===== src/rtl/ex_result_stage.sv =====
// ex_result_stage: 2-entry in-order result skid buffer between the ALU and MEM stages, with the architectural CC register
module ex_result_stage #(
    parameter int         DATA_W  = 16,
    parameter logic [2:0] CC_INIT = 3'b010
) (
    input  logic              clk,
    input  logic              reset,
    input  logic              in_valid,
    output logic              in_ready,
    input  logic [DATA_W-1:0] in_res,
    input  logic [2:0]        in_dr,
    input  logic              in_ld_reg,
    input  logic              in_ld_cc,
    input  logic              flush,
    output logic              out_valid,
    input  logic              out_ready,
    output logic [DATA_W-1:0] out_res,
    output logic [2:0]        out_dr,
    output logic              out_ld_reg,
    output logic              out_ld_cc,
    output logic [2:0]        out_nzp,
    output logic [2:0]        cc
);
    localparam int EW = DATA_W + 8;
    logic [EW-1:0] mem_q [2];
    logic [EW-1:0] mem_d [2];
    logic          rd_ptr_q, rd_ptr_d, wr_ptr_q, wr_ptr_d;
    logic [1:0]    count_q, count_d;
    logic [2:0]    cc_q, cc_d;
    logic          push, pop;
    logic [2:0]    in_nzp;
    assign in_ready  = count_q != 2'd2;
    assign out_valid = count_q != 2'd0;
    assign push      = in_valid & in_ready & ~flush;
    assign pop       = out_valid & out_ready & ~flush;
    assign in_nzp    = {in_res[DATA_W-1], ~|in_res, ~in_res[DATA_W-1] & |in_res};
    assign {out_res, out_dr, out_ld_reg, out_ld_cc, out_nzp} = out_valid ? mem_q[rd_ptr_q] : '0;
    assign cc        = cc_q;
    always_comb begin
        mem_d[0] = (push && !wr_ptr_q) ? {in_res, in_dr, in_ld_reg, in_ld_cc, in_nzp} : mem_q[0];
        mem_d[1] = (push && wr_ptr_q) ? {in_res, in_dr, in_ld_reg, in_ld_cc, in_nzp} : mem_q[1];
        wr_ptr_d = flush ? 1'b0 : wr_ptr_q ^ push;
        rd_ptr_d = flush ? 1'b0 : rd_ptr_q ^ pop;
        count_d  = flush ? 2'd0 : count_q + {1'b0, push} - {1'b0, pop};
        cc_d     = (pop && out_ld_cc) ? out_nzp : cc_q;
    end
    always_ff @(posedge clk) begin
        if (reset) begin
            mem_q[0] <= '0;
            mem_q[1] <= '0;
            wr_ptr_q <= 1'b0;
            rd_ptr_q <= 1'b0;
            count_q  <= 2'd0;
            cc_q     <= CC_INIT;
        end else begin
            mem_q[0] <= mem_d[0];
            mem_q[1] <= mem_d[1];
            wr_ptr_q <= wr_ptr_d;
            rd_ptr_q <= rd_ptr_d;
            count_q  <= count_d;
            cc_q     <= cc_d;
        end
    end
endmodule

===== config.mk =====
export PLATFORM = asap7
export DESIGN_NAME = ex_result_stage
export DESIGN_NICKNAME = d
export VERILOG_FILES = /design/src/rtl/ex_result_stage.sv
export SDC_FILE = /design/constraint.sdc
export NUM_CORES = 1
export LEC_CHECK = 0
export ABC_CLOCK_PERIOD_IN_PS = 180
export CORE_MARGIN = 3
export CORE_UTILIZATION = 56
export CORNER = BC
export DETAILED_ROUTE_END_ITERATION = 10
export DONT_BUFFER_PORTS = 1
export PLACE_DENSITY = 0.8
export SLEW_MARGIN = 5
export SYNTH_ARGS = -nofsm -noshare
export SYNTH_HDL_FRONTEND = slang
export SYNTH_SLANG_ARGS = --single-unit

===== constraint.sdc =====
# times in ps, capacitances in fF
create_clock -name clk -period 180 [get_ports clk]
set_clock_uncertainty 10 [all_clocks]
set_input_delay 18 -clock clk [delete_from_list [all_inputs] [get_ports clk]]
set_output_delay 18 -clock clk [all_outputs]
set_load 1 [all_outputs]

After elaboration in Yosys (flattened, before gate mapping) --
Memory sizes are Yosys's and may differ from the RTL's. A register that Yosys moved wholly into a read port is not among the register bits. Cells that the tools add are included.
Storage, ports and cells: register bits 7, bits in read-only memories 0, logic and storage cells 40, memories 1, latch bits 0, output and inout port bits 29, RAM bits 48
Memories:
- mem_q | words 2, width 24, read ports 1, clocked after Yosys merged registers in 1, wr ports 2, RTL line 25 | logic [EW-1:0] mem_q [2];
Operators by class: multiply operators 0, shifts and indexed selects 0, mux-type cells 9, divide/modulo/power cells 0, bitwise gates (word level) 11, order comparisons 0, equal/unequal tests 3, reductions and logical operators 10, add/subtract/negate cells 2
Operator list (number):
- 24-bit two-way mux | 5
- 16-bit OR reduction | 1
- 1-bit AND | 5
- 1-bit two-way mux | 4
- 2-bit AND reduction | 2
- 1-bit logical AND | 3
- 2-bit by 1-bit adder with 2-bit output | 1
- 1-bit logical NOT | 2
- 1-bit inequality test, second input constant | 2
- 2-bit inequality test, second input constant | 1
- 1-bit inverter | 2
- 1-bit OR | 2
- 2-bit nonzero test | 1
- 2-bit OR reduction | 1
- 2-bit by 1-bit subtractor with 2-bit output | 1
- 1-bit bitwise XOR | 2

Depth between registers and ports, before layout --
Gate-level depths: netlist of run 1.
depth in word-level cells 7, mapped depth 7, depth with buffers taken out 4

Worst setup path after synthesis of run 1 --
Ideal clock, no wire load.
kind reg-to-reg, start reg count_q[1], end mem mem_q[1][10] in the netlist's numbering, cell stages (with the launch flop) 6, setup time 15.3 ps, required time 154.7 ps, arrival time 160.9 ps, setup slack -6.2 ps, clock period less this slack 186.2 ps, buffers on the path 1, cell sequence DFFHQNx1 -> INVx1 -> AO211x2 -> OA21x2 -> BUFx2 -> AO22x1
RTL lines:
- from (decl) | RTL line 28 | logic [1:0] count_q, count_d;
- from (signal assigned) | RTL line 60 | count_q <= count_d;
- to (decl) | RTL line 25

==> results of run 1 <==
cell usage in the layout, fill, tap and decap left out, types with 2 or more instances in the layout:
cell type,n
AND2x2,5
OAI22x1,2
BUFx6f,11
AO22x2,13
BUFx4f,2
INVx3,2
NAND2x1,17
AO32x1,17
BUFx12f,3
NOR2x1,3
NAND2x2,9
OR4x1,4
OAI21x1,7
AND3x4,5
DFFHQNx2,2
OA211x2,36
BUFx2,95
OR3x1,11
AO22x1,4
DFFHQNx1,51
AOI21x1,3
BUFx3,18
OA21x2,4
AO21x1,2
INVx1,47
power by group through the flow:
stage               Combinational, mW  Clock, mW  Sequential, mW
CTS                             0.136      0.203           0.472
global placement               0.0800          0           0.488
floorplan                      0.0756          0           0.486
detailed placement             0.0811          0           0.488
global route                    0.164      0.216           0.474
finish                          0.159      0.209           0.473
routing by layer:
layer  GRT usage  wire length (um)  vias up  share of wire
M2         0.118               352     1742           0.32
M6             0                 0        0              0
M4        0.0296               148       42           0.14
M1             -                 -     1185              -
M7             0                 0        -              0
M5        0.0157                45        0          0.041
M3         0.115               545      284           0.50
path summary, 6_finish.rpt:
check                                               to  slack (ps)  cells after the start
worst max-delay path                       out_res[15]         -19                      4
worst min register to register   mem_q[0][1]$_DFFE_PP_          28                      1
worst min-delay path            mem_q[1][15]$_DFFE_PP_        -0.2                      4
worst max register to register  mem_q[1][21]$_DFFE_PP_         -10                      6
final cells by class:
| type | count | share of cell area |
|---|---|---|
| clock buffer | 6 | 0.00901 |
| tap | 56 | 0.0337 |
| inverter | 49 | 0.0451 |
| multi-input combinational | 151 | 0.367 |
| timing repair buffer | 124 | 0.222 |
| sequential | 53 | 0.319 |
| clock inverter | 2 | 0.00361 |
flip-flops by register name, indices dropped and copies added (netlist names):
| register | count |
|---|---|
| count_q | 2 |
| mem_q | 46 |
| rd_ptr_q | 1 |
| wr_ptr_q | 1 |
| cc | 3 |
worst max-delay path, cell delays in order (launching register included):
cell	delay, ps
DFFHQNx1	50
BUFx6f	21
NAND2x1	8
OA211x2	28
BUFx3	16
repair_timing:
| action | CTS | global route |
|---|---|---|
| endpoints found under the setup margin | 24 | 65 |
| hold buffers | 85 | 3 |
| gates cloned | 4 | 7 |
| setup buffers | 7 | 5 |
| gates resized for setup | 19 | 30 |
| pin swaps | 28 | 31 |
| endpoints found under the hold margin | 53 | 4 |
metrics by stage:
step                      cells  instance area (um2)
after floorplan             273                 36.0
after global placement      322                 37.3
after detailed placement    322                 37.3
after CTS                   426                 46.1
after global routing        441                 48.5
final                       441                 48.5
logic make-up after synthesis:
kind of cell | synth area share
compound gates | 0.301
simple gates | 0.148
flops | 0.429
xor+xnor | 0.00445
buf+inv | 0.118
==> results.cfg, run 1 <==
[critical_path]
worst-path-max-fanout = 8
cp.arrival_ps = 171
timing.rr.start = count_q[0]$_SDFF_PP0_
startpoint = rd_ptr_q$_SDFF_PP0_
critPathLaunchType = flip-flop
critical_path.endpoint_type = primary output
required_time_worst_endpoint_ps = 152
crit_type = reg -> out

[sta]
final_max_slew_viol_count = 0
timing.max_slew.rel_slack = 0.680
max_slew.worst_pin.slew_ps = 102
setup-tns-final_ps = -671
maxClockFrequency_ghz = 5.01
setup_viol_count_final = 67
hold_slack_ps = -0.191
final_hold_viol_count = 1
rsz0062_at_grt = yes
layout_min_cycle_time_ps = 199
final.period_utilization = 1.11
min_setup_slack_post_route_ps = -19.5

[synth]
seq_area_frac_synth = 0.429
syn-num-nets = 299
synth_top_cells_by_area = DFFHQNx1 43%, OA211x2 12%, AO22x1 6.2%
post-synth-top-area-cell = DFFHQNx1
number_of_warning_messages_in_the_yosys_log = 1
ys_top_cells_by_count = 53 x DFFHQNx1, 48 x INVx1, 36 x OA211x2, 25 x NAND2x1
yosysTopAreaCellShare = 0.429
synthesis.area_per_instance_um2 = 0.132
synth.cell_area_um2 = 36.0
ys_ff_latch = 53
synth_async_sr_flop_share = 0
post_synth_inst_count = 273
yosys_most_used_dff = DFFHQNx1
synth_cell_types = 31
post-synth-top-count-cell = DFFHQNx1

[detailed_routing]
post_drt_wl_per_cell_um = 2.48
vias_per_cell = 7.38
drt-pass1-iter-count = 4
antenna_violating_nets_post_route = 0
totalWireLength_um = 1090
drt_drc_violations_left = 0
drt-initial-drc-count = 146
vias = 3253

[die]
initial_cell_density_of_the_core = 0.596
fp-row-count = 28
die_area_um2 = 197
design.core.area_um2 = 60.4
die_w_um = 14.0
chipHeight_um = 14.0
ioPinCount = 55

[clock_network]
cts_made_buffers = 5
cts_root_buffer = BUFx2
tritoncts = done
insertion_delay_ps = 44
ctsLongestPathBuffers = 2
cts.sinks = 53
clk_pin_slew_worst_paths_ps = 39
cts-htree-levels = 2

[placed_design]
weighted_congestion_at_the_end_of_routability_driven_global_placement = 0.516
hpwlAfterDp_um = 589
portBuffers = 0
preCtsSetupSlack_ps = 7.16

[pwr]
power.combinational.fraction = 0.189
seq_power_share = 0.563
power.share.switching = 0.286
share_clk_of_total_power = 0.248
power_per_cell_area_mw_per_mm2 = 17300
power_report.internal_total_uw = 600
total_switching_power_uw = 240
worst_ir_drop_vdd_mv = 4.99
power_leakage_nw = 33.3
power_uw = 840

[hold_path]
hold_path_startpoint = in_res[7]
hold_path.class = in -> reg

[final_layout]
fin_util = 0.803
design.final.nets = 410
multi_input_area_um2 = 17.8
area_growth_pct = 34.7
final-seq-area_um2 = 15.5
fill_cells = 230
num_antenna_cells = 0
drive_above_1_share = 0.553

[outcome]
status = finished, violations left
failed_checks = negative hold slack, negative setup slack

[global_route]
grt_overflow_total = 0
grt_use_total = 0.0573
first_global_vias = 2776
grt_max_degree = 22
wire_length_of_the_first_global_routing_pass_um = 1450

[job]
max_cap_viol_count = 0
No activity file was read; power rests on OpenSTA's default activity.
==> run 2: changes to the inputs <==
--- a/config.mk
+++ b/config.mk
@@ -6,8 +6,10 @@
 export NUM_CORES = 1
 export LEC_CHECK = 0
 export ABC_CLOCK_PERIOD_IN_PS = 180
+export CELL_PAD_IN_SITES_DETAIL_PLACEMENT = 1
+export CELL_PAD_IN_SITES_GLOBAL_PLACEMENT = 1
 export CORE_MARGIN = 3
-export CORE_UTILIZATION = 56
+export CORE_UTILIZATION = 44
 export CORNER = BC
 export DETAILED_ROUTE_END_ITERATION = 10
 export DONT_BUFFER_PORTS = 1
==> run 2 against run 1 <==
  * Non-clock buffer count increased by 3
  * The flow finishes with violations (negative setup slack)
  * Sequential share of layout area decreased by 0.69 points
  * Highest routed layer unchanged
  * Via count up 4.1%
  * Register-to-register slack worse by 10 ps
==> results.cfg, run 2 (same netlist as run 1, synthesis figures left out) <==
[hold_path]
hold_path_end = count_q[0]$_SDFF_PP0_
min_path_cells = 4
hold_path.class = in -> reg
hold_path_startpoint = in_valid

[die]
design.core.area_um2 = 77.9
die_w_um = 15.0
fp-row-count = 32
chipHeight_um = 15.0
die_area_um2 = 226
initial_cell_density_of_the_core = 0.462
ioPinCount = 55

[final_layout]
design.final.nets = 415
largest-register = mem_q
layout.cells.non_filler = 454
fill_cells = 581
largest_register_ffs = 46
layout.cells.most_common = BUFx2
area_growth_pct = 37.7
drive_above_1_share = 0.536
num_antenna_cells = 0
most_frequent_cells_in_the_layout = 96 x BUFx2, 51 x DFFHQNx1, 47 x INVx1

[pwr]
share_clk_of_total_power = 0.318
power_leakage_nw = 34.0
power.combinational.fraction = 0.177
power_per_cell_area_mw_per_mm2 = 18900
total_switching_power_uw = 265
power_uw = 939
seq_power_share = 0.505
power.share.switching = 0.282
power_report.internal_total_uw = 674
worst_ir_drop_vdd_mv = 5.51

[sta]
timing.max_slew.rel_slack = 0.760
final_max_slew_viol_count = 0
rsz0062_at_grt = yes
setup_viol_count_final = 68
final.period_utilization = 1.12
min_setup_slack_post_route_ps = -22.5
max_slew.worst_pin.slew_ps = 76.7
hold_slack_ps = 1.43
layout_min_cycle_time_ps = 202
final_hold_viol_count = 0
maxClockFrequency_ghz = 4.94
setup-tns-final_ps = -935

[outcome]
failed_checks = negative setup slack
status = finished, violations left

[detailed_routing]
totalWireLength_um = 1360
vias = 3386
antenna_violating_nets_post_route = 0
drt-pass1-iter-count = 4
post_drt_wl_per_cell_um = 3.00
vias_per_cell = 7.46
drt-initial-drc-count = 136
drt_drc_violations_left = 0

[global_route]
grt_max_degree = 27
first_global_vias = 2904
grt_overflow_total = 0
grt_use_total = 0.0581
wire_length_of_the_first_global_routing_pass_um = 1670

[clock_network]
clk_pin_slew_worst_paths_ps = 41
insertion_delay_ps = 47
cts_root_buffer = BUFx2
cts.sinks = 53
cts_made_buffers = 5
tritoncts = done
ctsLongestPathBuffers = 2
cts-htree-levels = 2

[critical_path]
cp.arrival_ps = 175
required_time_worst_endpoint_ps = 152
reg2reg_setup_slack_ps = -20
number_of_cells_on_the_worst_reg_to_reg_path = 6
critPathLaunchType = flip-flop
worst-path-max-fanout = 5
crit_type = reg -> out
critical_path.endpoint_type = primary output
timing.rr.start = count_q[0]$_SDFF_PP0_
worst_r2r_endpoint = mem_q[0][10]$_DFFE_PP_
startpoint = rd_ptr_q$_SDFF_PP0_

[job]
max_cap_viol_count = 0

[placed_design]
weighted_congestion_at_the_end_of_routability_driven_global_placement = 0.507
portBuffers = 0
hpwlAfterDp_um = 637
dp.cells = 331
-- run 2: metal layers --
metal	vias to the layer above	part of all wire	GRT usage	wire length [um]
M7	-	0	0	0
M6	0	0	0	0
M5	0	0.056	0.0200	76
M4	75	0.12	0.0235	168
M3	295	0.50	0.124	683
M2	1817	0.32	0.113	432
M1	1199	-	-	-
-- run 2: timing repair --
action / in CTS / in global routing
setup buffers: 4 / 7
resized for setup: 18 / 32
cloned: 5 / 9
pin swaps: 17 / 33
hold buffers: 89 / 1
endpoints found under the setup margin: 36 / 66
endpoints found under the hold margin: 53 / 3
-- run 2: how the worst max path moves through the flow --
stage                                         to  slack, ps  cells after the start
after global routing                   out_dr[2]        -27                      4
after floorplan           mem_q[1][10]$_DFFE_PP_        0.8                      5
after detailed placement  mem_q[1][21]$_DFFE_PP_          2                      4
after global placement    mem_q[1][22]$_DFFE_PP_          7                      4
after CTS                            out_res[14]        -18                      3
final                                 out_res[7]        -22                      4
-- run 2: cell type report --
type	count	area, um2	share of cell area
Clock buffer	6	0.802	0.0162
Clock inverter	2	0.233	0.00470
Inverter	49	2.19	0.0441
Multi-Input combinational cell	153	17.9	0.362
Sequential cell	53	15.5	0.312
Tap cell	64	1.87	0.0376
Timing Repair Buffer	127	11.1	0.223
-- run 2: critical path: stages (launching register included) --
cell and delay, ps:
DFFHQNx1 52, BUFx6f 20, BUFx12f 16, NAND2x1 7
OA211x2 28
-- run 2: stage by stage --
step	area (um2)	setup slack, ps	utilization
after floorplan	36.0	0.821	-
after CTS	46.7	-18.2	0.600
after global routing	49.6	-27.4	0.637
after global placement	37.6	6.54	0.482
after detailed placement	37.6	2.43	0.482
final	49.6	-22.5	0.637
-- run 2: power groups by stage --
| stage | logic (mW) | registers [mW] | clock network, mW |
|---|---|---|---|
| after floorplan | 0.0756 | 0.486 | 0 |
| after global placement | 0.0809 | 0.488 | 0 |
| after detailed placement | 0.0822 | 0.488 | 0 |
| after CTS | 0.138 | 0.471 | 0.291 |
| after global routing | 0.172 | 0.475 | 0.308 |
| final | 0.167 | 0.474 | 0.298 |
==> run 3: changes to the inputs <==
--- a/config.mk
+++ b/config.mk
@@ -8,7 +8,7 @@
 export ABC_CLOCK_PERIOD_IN_PS = 180
 export CELL_PAD_IN_SITES_DETAIL_PLACEMENT = 1
 export CELL_PAD_IN_SITES_GLOBAL_PLACEMENT = 1
-export CORE_MARGIN = 3
+export CORE_MARGIN = 2
 export CORE_UTILIZATION = 44
 export CORNER = BC
 export DETAILED_ROUTE_END_ITERATION = 10
==> run 3 against run 2 <==
  * The flow still finishes with violations (negative setup slack)
  * Routed wire length down 9.8%
  * Sequential cell count did not move
  * Sequential power about the same
  * Non-clock buffer count rose by 4
  * Sequential share of layout area grew 0.066 points
  * Fmax rose by 1.4%
  * Via count down 3.1%
  * Highest routed layer is now M7
==> results.cfg, run 3 (same netlist as run 1, synthesis figures left out) <==
[critical_path]
critical_path.endpoint_type = primary output
cp_top_family = flip-flops
required_time_worst_endpoint_ps = 152
crit_path_max_incr_delay_ps = 54
timing.critical_path.cells = BUFx6f > BUFx12f > NAND2x1 > OA211x2
critical_path_buf_inv_count = 2
critPathLaunchType = flip-flop
worst-path-max-fanout = 8
slowest_stage = DFFHQNx2
cp.arrival_ps = 172
crit_type = reg -> out

[global_route]
first_global_vias = 2965
grt_use_total = 0.0717
wire_length_of_the_first_global_routing_pass_um = 1550
grt_max_degree = 21
grt_overflow_total = 0

[placed_design]
hpwlAfterDp_um = 596
total_placed_instance_area_um2 = 37.6
weighted_congestion_at_the_end_of_routability_driven_global_placement = 0.542
portBuffers = 0
preCtsSetupSlack_ps = 9.74
dp.cells = 331

[detailed_routing]
antenna_violating_nets_post_route = 0
totalWireLength_um = 1230
route.layer.m2.wl_um = 406
detailroute.wirelength.m4_um = 117
top_layer = M7
vias_per_cell = 7.18
m3WireLength_um = 657
drt-initial-drc-count = 85
drt-pass1-iter-count = 4
vias = 3280
drt_drc_violations_left = 0
post_drt_wl_per_cell_um = 2.68

[final_layout]
largest_register_ffs = 46
area_growth_pct = 37.5
final-seq-area_um2 = 15.5
fill_cells = 579
layout.cells.most_common = BUFx2
layout.cells.non_filler = 457
most_frequent_cells_in_the_layout = 99 x BUFx2, 50 x DFFHQNx1, 47 x INVx1
design.final.nets = 418
drive_above_1_share = 0.539
largest-register = mem_q
num_antenna_cells = 0
layout.cell_area.non_filler_um2 = 49.5
multi_input_area_um2 = 17.5

[die]
fp-row-count = 32
chipHeight_um = 13.0
design.core.area_um2 = 77.4
die_w_um = 13.0
die_area_um2 = 170
ioPinCount = 55
initial_cell_density_of_the_core = 0.465

[sta]
final_hold_viol_count = 0
setup-tns-final_ps = -457
final_max_slew_viol_count = 0
max_slew.worst_pin.slew_ps = 97.7
final.period_utilization = 1.11
layout_min_cycle_time_ps = 200
maxClockFrequency_ghz = 5.01
timing.max_slew.rel_slack = 0.695
min_setup_slack_post_route_ps = -19.7
rsz0062_at_grt = yes
setup_viol_count_final = 34

[pwr]
power_per_cell_area_mw_per_mm2 = 18800
worst_ir_drop_vdd_mv = 4.96
power_uw = 932
power_leakage_nw = 33.5

[clock_network]
cts_made_buffers = 5
cts_root_buffer = BUFx2
insertion_delay_ps = 48
clk_pin_slew_worst_paths_ps = 45
tritoncts = done
cts-htree-levels = 2
ctsLongestPathBuffers = 2
cts.sinks = 53

[outcome]
status = finished, violations left
failed_checks = negative setup slack

[job]
max_cap_viol_count = 0

[hold_path]
hold_path.class = in -> reg
==> run 3: cell count changes in the layout (fill, tap and decap cells not counted), sizes merged <==
cell	previous run	this run
BUF	133	137
AND3	6	5
CKINVDC	0	1
INV	51	50
==> run 3: what timing repair did <==
action                     4_1_cts  5_1_grt
pin swaps                        5       38
setup buffers                    5       10
hold endpoints to repair        53        2
hold buffers                    91        2
cloned                           0       10
setup endpoints to repair       25       68
resized for setup               14       28
==> run 3: area by class of cell <==
cell class / instances / share of cell area
well taps: 64 / 0.0377
multi-input cells: 152 / 0.354
clock buffers: 6 / 0.0162
flip-flops and latches: 53 / 0.313
repair buffers: 131 / 0.227
clock inverters: 2 / 0.00853
inverters: 49 / 0.0441
==> run 3: path summary, 6_finish.rpt <==
check	from	depth (start not counted)	end	slack, ps
max	rd_ptr_q$_SDFF_PP0_	4	out_res[2]	-20
min	in_res[15]	4	mem_q[0][2]$_DFFE_PP_	1
max reg2reg	rd_ptr_q$_SDFF_PP0_	7	cc[2]$_SDFFE_PP0P_	-8
min reg2reg	mem_q[0][1]$_DFFE_PP_	1	mem_q[0][1]$_DFFE_PP_	31
==> run 3: routing by layer <==
metal / vias to the layer above / track usage
M7: - / 0
M6: 2 / 0
M5: 2 / 0.0167
M4: 43 / 0.0279
M3: 217 / 0.162
M2: 1813 / 0.138
M1: 1203 / -
==> run 3: worst min-delay path, delay by kind of cell <==
family          cells  cell delay, ps
buf+inv             3              42
compound gates      1              15
==> run 3: report_power, final <==
part / leakage (nW) / switching, mW / internal, mW / total [mW]
logic: 23.9 / 0.0767 / 0.0875 / 0.164
clock network: 0.850 / 0.170 / 0.125 / 0.295
registers: 8.79 / 0.0116 / 0.461 / 0.473
==> run 3: per-stage QoR <==
| stage | utilization | hold WS, ps |
|---|---|---|
| CTS | 0.600 | 1.38 |
| global placement | 0.486 | 10.8 |
| detailed placement | 0.486 | 11.0 |
| floorplan | - | 9.98 |
| global route | 0.640 | 1.12 |
| finish | 0.640 | 1.12 |
